$ cat src/rtl/conv_window_mac.sv
// Window multiply-accumulate engine: sums K*K pixel*weight pairs per output pixel,
// saturates to IW+KW bits and hands each result to the output FIFO with a one-cycle strobe.
module conv_window_mac #(
  parameter int IMAGE_PIXEL_WIDTH  = 8,
  parameter int KERNEL_PIXEL_WIDTH = 8,
  parameter int KERNEL_SIZE        = 5,
  parameter int WINDOW_COUNT_WIDTH = 16
) (
  input  logic                                          clock,
  input  logic                                          rst_n,
  input  logic                                          start,
  input  logic [WINDOW_COUNT_WIDTH-1:0]                 num_windows,
  input  logic                                          pixel_valid,
  output logic                                          pixel_ready,
  input  logic [IMAGE_PIXEL_WIDTH-1:0]                  pixel,
  input  logic [KERNEL_PIXEL_WIDTH-1:0]                 weight,
  input  logic                                          fifo_full,
  output logic [IMAGE_PIXEL_WIDTH+KERNEL_PIXEL_WIDTH-1:0] data_out,
  output logic                                          oen,
  output logic                                          done,
  output logic                                          busy
);

  localparam int TAPS  = KERNEL_SIZE * KERNEL_SIZE;
  localparam int OW    = IMAGE_PIXEL_WIDTH + KERNEL_PIXEL_WIDTH;
  localparam int AW    = OW + $clog2(TAPS);
  localparam int TAP_W = (TAPS > 1) ? $clog2(TAPS) : 1;
  localparam logic [TAP_W-1:0] LAST_TAP = TAP_W'(TAPS - 1);

  typedef enum logic [1:0] {
    IDLE   = 2'd0,
    ACCUM  = 2'd1,
    EMIT   = 2'd2,
    FINISH = 2'd3
  } state_t;

  state_t                        state;
  logic [AW-1:0]                 acc;
  logic [TAP_W-1:0]              tap;
  logic [WINDOW_COUNT_WIDTH-1:0] win;
  logic [WINDOW_COUNT_WIDTH-1:0] num_lat;
  logic [OW-1:0]                 product;
  logic [AW-1:0]                 acc_next;
  logic [WINDOW_COUNT_WIDTH-1:0] win_next;

  // Any bits above the output width mean the window sum overflowed: clamp to all ones.
  function automatic logic [OW-1:0] sat(input logic [AW-1:0] x);
    if (|x[AW-1:OW]) begin
      return {OW{1'b1}};
    end else begin
      return x[OW-1:0];
    end
  endfunction

  assign product  = OW'(pixel) * OW'(weight);
  assign acc_next = acc + AW'(product);
  assign win_next = win + WINDOW_COUNT_WIDTH'(1);

  assign pixel_ready = (state == ACCUM);
  assign oen         = (state == EMIT) && !fifo_full;
  assign done        = (state == FINISH);
  assign busy        = (state != IDLE);

  // Control FSM with accumulator, tap/window counters and the held output pixel.
  always_ff @(posedge clock) begin
    if (!rst_n) begin
      state    <= IDLE;
      acc      <= '0;
      tap      <= '0;
      win      <= '0;
      num_lat  <= '0;
      data_out <= '0;
    end else begin
      case (state)
        IDLE: begin
          if (start) begin
            num_lat <= num_windows;
            acc     <= '0;
            tap     <= '0;
            win     <= '0;
            state   <= (num_windows == '0) ? FINISH : ACCUM;
          end else begin
            state <= IDLE;
          end
        end
        ACCUM: begin
          if (pixel_valid) begin
            if (tap == LAST_TAP) begin
              data_out <= sat(acc_next);
              acc      <= '0;
              tap      <= '0;
              state    <= EMIT;
            end else begin
              acc <= acc_next;
              tap <= tap + TAP_W'(1);
            end
          end else begin
            state <= ACCUM;
          end
        end
        EMIT: begin
          // data_out is held here until the FIFO can take it.
          if (!fifo_full) begin
            win   <= win_next;
            state <= (win_next == num_lat) ? FINISH : ACCUM;
          end else begin
            state <= EMIT;
          end
        end
        FINISH: begin
          state <= IDLE;
        end
        default: begin
          state <= IDLE;
        end
      endcase
    end
  end

endmodule

$ cat config.mk
export PLATFORM = asap7
export DESIGN_NAME = conv_window_mac
export DESIGN_NICKNAME = d
export VERILOG_FILES = /design/src/rtl/conv_window_mac.sv
export SDC_FILE = /design/constraint.sdc
export NUM_CORES = 1
export LEC_CHECK = 0
export ABC_CLOCK_PERIOD_IN_PS = 2210
export BUFFER_PORTS_ARGS = -buffer_cell BUFx2_ASAP7_75t_R
export CORE_AREA = 1 1 17 17.2
export CORNER = WC
export DETAILED_ROUTE_END_ITERATION = 16
export DIE_AREA = 0 0 18 18.2
export GPL_TIMING_DRIVEN = 0
export PLACE_DENSITY = 0.67
export RECOVER_POWER = 100
export REMOVE_ABC_BUFFERS = 1
export SETUP_SLACK_MARGIN = 40.0
export SKIP_CTS_REPAIR_TIMING = 1
export SYNTH_ARGS = -nofsm -noshare
export SYNTH_HDL_FRONTEND = slang
export SYNTH_SLANG_ARGS = --single-unit
$ cat constraint.sdc
# times in ps, capacitances in fF
create_clock -name clock -period 2210 [get_ports clock]
set_input_delay 442 -clock clock [delete_from_list [all_inputs] [get_ports clock]]
set_output_delay 442 -clock clock [all_outputs]
set_load 2 [all_outputs]
==> results of run 1 <==
==> power by group through the flow <==
stage	logic, mW	clock network (mW)	registers, mW
2_1_floorplan	0.0901	0	0.0375
3_3_place_gp	0.0999	0	0.0378
3_5_place_dp	0.101	0	0.0378
4_1_cts	0.101	0.0247	0.0365
5_1_grt	0.106	0.0257	0.0366
6_report	0.100	0.0245	0.0365
==> kinds of logic (layout without fill, tap and decap cells) <==
group | Yosys count | after routing | synth area share
AOI/OAI and AO/OA | 188 | 188 | 0.207
xor gates and xnor gates | 81 | 81 | 0.129
adders and majority gates | 63 | 63 | 0.115
buffers and inverters | 172 | 186 | 0.0930
DFF | 76 | 76 | 0.221
and+or+nand+nor | 261 | 261 | 0.236
==> how the worst max path moves through the flow <==
stage	startpoint	endpoint	slack (ps)	depth (start not counted)
after floorplan	weight[5]	data_out[0]	839	17
after global placement	pixel[6]	data_out[5]	674	18
after detailed placement	pixel[6]	data_out[0]	670	18
after CTS	pixel[6]	data_out[7]	772	18
after global routing	pixel[6]	data_out[7]	718	18
final	pixel[6]	data_out[7]	776	18
==> cell usage after synthesis, types with 9 or more instances <==
cell type / number
MAJx2: 18
OAI21x1: 9
OA21x2: 65
OR2x2: 18
AND2x2: 66
FAx1: 45
INVx1: 113
AO32x1: 13
AND3x1: 28
NAND2x1: 69
XNOR2x2: 57
XOR2x2: 24
AOI21x1: 17
OR3x1: 25
OA211x2: 18
AO21x1: 43
NOR2x1: 25
DFFHQNx1: 76
BUFx2: 56
==> layer usage <==
metal / up-vias / global-route usage / wire (um)
M6: 0 / 0 / 0
M2: 3781 / 0.184 / 808
M7: - / 0 / 0
M1: 2678 / - / -
M4: 33 / 0.0151 / 130
M3: 240 / 0.132 / 862
M5: 0 / 0.0138 / 26
==> stage by stage <==
step / power (mW) / area [um^2] / setup slack [ps] / util / instances
2_1_floorplan: 0.128 / 96.1 / 839 / - / 782
3_5_place_dp: 0.139 / 104 / 670 / 0.410 / 957
6_report: 0.161 / 106 / 776 / 0.418 / 973
4_1_cts: 0.162 / 106 / 772 / 0.418 / 973
3_3_place_gp: 0.138 / 104 / 674 / 0.408 / 956
5_1_grt: 0.168 / 106 / 718 / 0.418 / 973
==> flip-flops by register name, summed over array words and instances, names as in the netlist <==
name and flops:
acc 21, data_out 16, num_lat 16, win 16, tap 5, state 2
==> critical path, stage by stage <==
cell and delay [ps]:
BUFx2 51, AND2x2 58, FAx1 68, INVx1 29, FAx1 89, INVx1 29
FAx1 62, INVx1 27, FAx1 154, XOR2x2 88, NAND2x1 27, OAI21x1 34
AO21x1 43, AND4x1 50, AOI221x1 25, AND2x2 40, OR5x1 141, OA21x2 59
==> area by class of cell <==
class / instances / area, um^2
clock buffers: 13 / 1.75
clock inverters: 3 / 0.292
fillers: 1284 / 148
inverters: 113 / 4.94
multi-input cells: 593 / 69.0
flip-flops and latches: 76 / 22.2
well taps: 118 / 3.44
repair buffers: 57 / 4.40
==> results.yml, run 1 <==
worst_setup_path:
  worst_setup_path_start_kind: "primary input"
  crit_type: "primary input to register"
  r2r_cells: 14
  arrival_ps: 1523
  path_max_fanout: 16
  critPathCaptureType: "register"
  cp.required_ps: 2299
  reg2reg_to: "data_out[7]"
  r2r_start: "acc[5]"
  reg2reg_slack_ps: 1113
die:
  num_rows: 59
  fp.coreArea_um2: 254
  start_util: 0.396
  die_area_um2: 328
  fp.dieH_um: 18.2
  io_pins: 57
  die_w_um: 18
drt:
  vias_per_cell: 6.92
  vias: 6732
  drc: 0
  first_pass_iters: 4
  drtIter0Drc: 158
  ant_nets: 0
  wirelength_um: 1830
  wire_per_inst_um: 1.88
sta:
  maxSlewViolCount: 0
  timing.setup.tns_ps: 0
  period_share: 0.649
  timing.fmax_ghz: 0.697
  hold_viol: 0
  fin_crit_ps: 1434
  holdWs_ps: 102
  slew-limit-headroom: 0.166
  skew_ps: 7.00
  setup_viol: 0
  rsz0062_at_grt: "false"
  worst_slew_pin_slew_ps: 267
cts:
  cts_root_buf: "BUFx4"
  clock-sinks: 76
  clock_path_buffers: 2
  cts_tree: "built"
  clock_latency_ps: 95
  clk_pin_slew_ps: 36
  cts_htree_levels: 3
  cts_made_buffers: 9
pwr:
  leakagePower_nw: 1270
  power_frac_seq: 0.226
  power.density_mw_per_mm2: 1520
  p_sw_frac: 0.385
  pwr-share-comb: 0.622
  switchingPower_mw: 0.0622
  p_clk_frac: 0.152
  ir_worst_vdd_uv: 591
  p_int_mw: 0.0979
outcome:
  status: "complete, no violations"
yosys:
  synthCells: 841
  synth_top_area_share: 0.221
  async_flop_share: 0
  synth_cell_type_count: 38
  synth_area_um2: 100
  syn_avg_cell_area_um2: 0.119
  seq_area_frac_synth: 0.221
  yosysWarningCount: 1
  yosys-top-cells-area: "DFFHQNx1 22%, FAx1 9.1%, XNOR2x2 9.1%"
  yosys_most_used_dff: "DFFHQNx1"
  synth-seq-cells: 76
  yosys.area.top_type: "DFFHQNx1"
final_layout:
  drive_gt1_frac: 0.406
  layout_common_cells: "113 x INVx1, 76 x DFFHQNx1, 69 x NAND2x1"
  antenna_cells: 0
  area_delta_synth_final_pct: 5.46
  final_nets: 932
  final_common_cell: "INVx1"
grt:
  grt_usage: 0.0705
  overflow: 0
  grt_pass1_vias: 6284
  grt_pass1_wl_um: 3040
  grt_max_degree: 44
job:
  max_cap_violations: 0
min_path:
  min_to: "tap[3]"
  min_from: "tap[3]"
  hold_depth: 2
  worstHoldPathType: "register to register"
place:
  io_buffers: 56
  dp_hpwl_um: 1410
  gp_congestion: 0.549
Note: power is estimated with default switching activity, not from simulation.
==> run 2, diff against run 1 <==
--- a/config.mk
+++ b/config.mk
@@ -5,14 +5,15 @@
 export SDC_FILE = /design/constraint.sdc
 export NUM_CORES = 1
 export LEC_CHECK = 0
-export ABC_CLOCK_PERIOD_IN_PS = 2210
+export ABC_AREA = 1
+export ABC_CLOCK_PERIOD_IN_PS = 1230
 export BUFFER_PORTS_ARGS = -buffer_cell BUFx2_ASAP7_75t_R
-export CORE_AREA = 1 1 17 17.2
+export CORE_AREA = 1 1 16.9 17.1
 export CORNER = WC
 export DETAILED_ROUTE_END_ITERATION = 16
-export DIE_AREA = 0 0 18 18.2
+export DIE_AREA = 0 0 17.9 18.1
 export GPL_TIMING_DRIVEN = 0
-export PLACE_DENSITY = 0.67
+export PLACE_DENSITY = 0.69
 export RECOVER_POWER = 100
 export REMOVE_ABC_BUFFERS = 1
 export SETUP_SLACK_MARGIN = 40.0
==> constraint.sdc (replaced) <==
# times in ps, capacitances in fF
create_clock -name clock -period 1230 [get_ports clock]
set_input_delay 246 -clock clock [delete_from_list [all_inputs] [get_ports clock]]
set_output_delay 246 -clock clock [all_outputs]
set_load 2 [all_outputs]
==> run 2 against run 1 <==
Against the previous run: flip-flop and latch count unchanged; critical path type unchanged; non-clock buffer count grew 7; via count is 7.0% lower; cell count grew 1.6%; first-iteration DRC count is 4.4% lower; combinational power grew 75%; sequential power increased by 82%; register-to-register slack worse by 910 ps; die area down 1.1%; largest power group unchanged.
==> results.yml, run 2 <==
outcome:
  status: "complete, no violations"
drt:
  drtIter0Drc: 151
  vias: 6261
  m3_length_um: 790
  vias_per_cell: 6.33
  drc: 0
  ant_nets: 0
  dr_wl_m4_um: 83
  wire_per_inst_um: 1.64
  maxUsedRoutingLayer: "M5"
  drt-m2-wl_um: 704
  wirelength_um: 1630
  first_pass_iters: 4
die:
  io_pins: 57
  die_w_um: 17.9
  start_util: 0.393
  fp.dieH_um: 18.1
  num_rows: 59
  die_area_um2: 324
  fp.coreArea_um2: 252
place:
  io_buffers: 56
  gp_congestion: 0.534
  place_ws_ps: -72.3
  dp_hpwl_um: 1310
  dpl_cell_area_um2: 103
final_layout:
  final_common_cell: "INVx1"
  final_nets: 948
  antenna_cells: 0
  layout_common_cells: "148 x INVx1, 91 x AND2x2, 76 x DFFHQNx1"
  drive_gt1_frac: 0.336
  area_delta_synth_final_pct: 6.72
  largest-register: "acc"
  fin_util: 0.419
  largest_reg_flops: 21
  design_area_um2: 106
worst_setup_path:
  crit_type: "primary input to register"
  cp.required_ps: 1300
  path_max_fanout: 16
  critPathCaptureType: "register"
  reg2reg_slack_ps: 205
  arrival_ps: 1222
  worst_setup_path_start_kind: "primary input"
sta:
  slew-limit-headroom: 0.149
  timing.fmax_ghz: 0.868
  worst_slew_pin_slew_ps: 272
  timing.setup.tns_ps: 0
  layout_setup_ws_ps: 77.9
  rsz0062_at_grt: "false"
  fin_crit_ps: 1152
  setup_viol: 0
  hold_viol: 0
  period_share: 0.937
  maxSlewViolCount: 0
  skew_ps: 6.44
cts:
  cts_htree_levels: 3
  clock_latency_ps: 96
  cts_made_buffers: 9
  clk_pin_slew_ps: 41
  cts_tree: "built"
  clock-sinks: 76
  clock_path_buffers: 2
  cts_root_buf: "BUFx4"
pwr:
  switchingPower_mw: 0.118
  pwr-share-comb: 0.601
  power_frac_seq: 0.229
  p_sw_frac: 0.407
  leakagePower_nw: 1250
  ir_worst_vdd_uv: 1070
  p_clk_frac: 0.170
  p_int_mw: 0.171
  power.density_mw_per_mm2: 2750
min_path:
  worstHoldPathType: "register to register"
yosys:
  synth.most_common_cell: "INVx1"
  async_flop_share: 0
  yosys_most_used_dff: "DFFHQNx1"
  synth_cell_type_count: 36
  yosys-top-cells-area: "DFFHQNx1 22%, XOR2x2 10%, FAx1 9.3%"
  synth_area_um2: 99.0
  seq_area_frac_synth: 0.224
  yosys.area.top_type: "DFFHQNx1"
  synth-seq-cells: 76
  syn_avg_cell_area_um2: 0.118
  synthTopCellsByCount: "149 x INVx1, 91 x AND2x2, 76 x DFFHQNx1"
  yosysWarningCount: 1
  synth_top_area_share: 0.224
  synthCells: 837
grt:
  grt_max_degree: 53
  grt_pass1_vias: 6013
  grt_pass1_wl_um: 2730
  overflow: 0
  grt_usage: 0.0638
job:
  max_cap_violations: 0
run 2: critical path, stage by stage:
cell and delay (ps):
BUFx2 47, NAND2x1 32, FAx1 95, FAx1 77, INVx1 29, FAx1 65, INVx1 31, FAx1 101
BUFx2 46, NAND2x1 27, AOI211x1 35, AOI21x1 38, NAND3x1 26, NAND2x1 27, AO21x1 48, AO21x1 39
NAND2x1 18, AND2x2 35, OAI21x1 22, AOI21x1 24, NAND2x2 23, NOR2x2 56, AOI21x1 29
run 2: power groups by stage:
stage	Sequential (mW)	Clock [mW]	Combinational, mW
2_1_floorplan	0.0684	0	0.155
3_3_place_gp	0.0690	0	0.172
3_5_place_dp	0.0690	0	0.174
4_1_cts	0.0665	0.0500	0.174
5_1_grt	0.0667	0.0518	0.184
6_report	0.0665	0.0495	0.175
run 2: cell type report:
type	instances	area (um^2)
multi-input cells	565	65.9
well taps	118	3.44
clock buffers	11	1.79
repair buffers	64	4.94
clock inverters	5	0.758
fillers	1275	146
flip-flops and latches	76	22.2
inverters	150	6.59
run 2: worst paths after layout:
check / endpoint / from / cells past startpoint
min: num_lat[0] / num_lat[0] / 1
max reg2reg: data_out[9] / acc[6] / 21
max: data_out[9] / weight[0] / 23
min reg2reg: num_lat[0] / num_lat[0] / 1
run 2: stage by stage:
stage | cells | hold WS, ps | total power, mW
5_1_grt | 989 | 93.0 | 0.303
3_3_place_gp | 965 | 86.8 | 0.241
6_report | 989 | 88.2 | 0.291
2_1_floorplan | 791 | 78.8 | 0.223
4_1_cts | 985 | 89.1 | 0.290
3_5_place_dp | 969 | 89.4 | 0.243
run 2: per-layer routing:
| layer | track usage | vias up |
|---|---|---|
| M1 | - | 2561 |
| M2 | 0.150 | 3442 |
| M3 | 0.129 | 214 |
| M4 | 0.0123 | 44 |
| M5 | 0.0202 | 0 |
| M6 | 0 | 0 |
| M7 | 0 | - |
run 2: logic make-up (layout without fill, tap and decap cells):
| kind of cell | after synthesis | in the layout | share of synthesized area |
|---|---|---|---|
| simple gates | 280 | 280 | 0.273 |
| buf+inv | 196 | 230 | 0.109 |
| flops | 76 | 76 | 0.224 |
| compound gates | 164 | 164 | 0.179 |
| fa+ha+maj | 49 | 49 | 0.0981 |
| xor+xnor | 72 | 72 | 0.117 |
==> run 3, diff against run 2 <==
--- a/config.mk
+++ b/config.mk
@@ -7,13 +7,13 @@
 export LEC_CHECK = 0
 export ABC_AREA = 1
 export ABC_CLOCK_PERIOD_IN_PS = 1230
-export BUFFER_PORTS_ARGS = -buffer_cell BUFx2_ASAP7_75t_R
 export CORE_AREA = 1 1 16.9 17.1
 export CORNER = WC
 export DETAILED_ROUTE_END_ITERATION = 16
 export DIE_AREA = 0 0 17.9 18.1
+export DONT_BUFFER_PORTS = 1
 export GPL_TIMING_DRIVEN = 0
-export PLACE_DENSITY = 0.69
+export PLACE_DENSITY = 0.67
 export RECOVER_POWER = 100
 export REMOVE_ABC_BUFFERS = 1
 export SETUP_SLACK_MARGIN = 40.0
==> run 3 against run 2 <==
Against the previous run: die area is the same; first-iteration DRC count shrank 13%; critical path depth shrank 2; combinational power shrank 4%; via count shrank 3.2%.
==> results.yml, run 3 (synthesis gave the netlist of run 2 again) <==
cts:
  clock_path_buffers: 2
  clock-sinks: 76
  cts_made_buffers: 9
  cts_htree_levels: 3
  cts_root_buf: "BUFx4"
  clock_latency_ps: 98
  clk_pin_slew_ps: 39
  cts_tree: "built"
worst_setup_path:
  cp.required_ps: 1299
  reg2reg_slack_ps: 165
  r2r_cells: 20
  arrival_ps: 1195
  cpLargestDelayFamily: "adder cells"
  worst_setup_path_start_kind: "primary input"
  reg2reg_to: "data_out[10]"
  slowest_delay_ps: 144
  crit_type: "primary input to register"
  cp-endpoint: "data_out[7]"
  startpoint: "pixel[6]"
  critPathCaptureType: "register"
  r2r_start: "acc[6]"
  path_depth: 21
  worst-path-buf-inv: 2
  cpMaxStageDelayCell: "FAx1"
  cp_cell_sequence: "NAND2x1 -> FAx1 -> FAx1 -> INVx1 -> FAx1 -> INVx1 -> FAx1 -> NAND2x1 -> AOI211x1 -> AOI21x1 -> NAND3x1 -> NAND2x1 -> AO21x1 -> AO21x1 -> NAND2x1 -> AND2x2 -> OAI21x1 -> AOI21x1 -> NAND2x2 -> NOR2x2 -> AOI21x1"
  path_max_fanout: 16
drt:
  drc: 0
  wirelength_um: 1630
  wire_per_inst_um: 1.75
  ant_nets: 0
  first_pass_iters: 4
  vias_per_cell: 6.52
  drtIter0Drc: 131
  vias: 6059
die:
  io_pins: 57
  fp.coreArea_um2: 252
  start_util: 0.393
  fp.dieH_um: 18.1
  num_rows: 59
  die_w_um: 17.9
  die_area_um2: 324
final_layout:
  drive_gt1_frac: 0.287
  layout_common_cells: "148 x INVx1, 91 x AND2x2, 76 x DFFHQNx1"
  antenna_cells: 0
  fin_util: 0.398
  area_delta_synth_final_pct: 1.41
  final_common_cell: "INVx1"
  design_area_um2: 100
  largest_reg_flops: 21
  largest-register: "acc"
  final_nets: 888
grt:
  overflow: 0
  grt_max_degree: 53
  grt_pass1_wl_um: 2720
  grt_pass1_vias: 5792
  grt_usage: 0.0637
sta:
  skew_ps: 8.79
  timing.fmax_ghz: 0.888
  rsz0062_at_grt: "false"
  maxSlewViolCount: 0
  hold_viol: 0
  setup_viol: 0
  period_share: 0.915
  slew-limit-headroom: 0.330
  layout_setup_ws_ps: 104
  fin_crit_ps: 1126
  worst_slew_pin_slew_ps: 214
pwr:
  ir_worst_vdd_uv: 1130
  leakagePower_nw: 1150
  power.density_mw_per_mm2: 2700
outcome:
  status: "complete, no violations"
place:
  place_ws_ps: -4.01
  gp_congestion: 0.540
  dpl_cell_area_um2: 98.7
  io_buffers: 0
  dp_hpwl_um: 1310
job:
  max_cap_violations: 0
min_path:
  worstHoldPathType: "register to register"
[run 3: cell count changes in the layout (fill, tap and decap cells not counted)]
cell / change
BUFx2: -60
BUFx24: -2
INVx3: +2
BUFx3: -1
BUFx4f: +1
BUFx6f: +1
CKINVDCx5p33: -1
[run 3: through the flow]
step	instances	power (mW)	setup TNS, ps	hold WS [ps]
4_1_cts	927	0.273	0	81.7
3_3_place_gp	909	0.237	0	81.8
6_report	929	0.271	0	81.6
2_1_floorplan	791	0.223	0	78.8
5_1_grt	929	0.284	0	87.0
3_5_place_dp	911	0.238	-52.2	81.8
[run 3: power by group]
part | leakage (nW) | internal [mW] | switching, mW
Sequential | 197 | 0.0632 | 0.00303
Clock | 26.6 | 0.0139 | 0.0232
Combinational | 928 | 0.0791 | 0.0876
Total | 1150 | 0.156 | 0.114
[run 3: area by class of cell]
type,count,area (um^2)
Fill cell,1236,152
Multi-Input combinational cell,565,65.9
Sequential cell,76,22.2
Inverter,150,6.59
Tap cell,118,3.44
Clock buffer,10,1.04
Timing Repair Buffer,4,0.627
Clock inverter,6,0.583
[run 3: worst min-delay path by stage]
| stage | start | end | cells past startpoint |
|---|---|---|---|
| 6_report | num_lat[0] | num_lat[0] | 1 |
| 5_1_grt | num_lat[0] | num_lat[0] | 1 |
| 4_1_cts | num_lat[0] | num_lat[0] | 1 |
| 3_5_place_dp | num_lat[0] | num_lat[0] | 1 |
| 3_3_place_gp | num_lat[0] | num_lat[0] | 1 |
| 2_1_floorplan | num_lat[0] | num_lat[0] | 1 |
[run 3: worst reg2reg max path: stages (launching register included)]
cell and delay, ps:
DFFHQNx1 104, FAx1 100, FAx1 80, INVx1 29, FAx1 67, INVx1 32, FAx1 144, NAND2x1 58
AOI211x1 38, AOI21x1 39, NAND3x1 28, NAND2x1 28, AO21x1 46, AO21x1 39, NAND2x1 19, AND2x2 35
OAI21x1 22, AOI21x1 24, NAND2x2 23, NOR2x2 56, AOI21x1 31
[run 3: routing by layer]
metal,global-route usage,share of wire,vias to the layer above,routed length (um)
M5,0.0180,0.025,0,41
M6,0,0,0,0
M7,0,0,-,0
M1,-,-,2441,-
M4,0.0176,0.080,41,130
M2,0.148,0.41,3347,669
M3,0.127,0.48,230,787
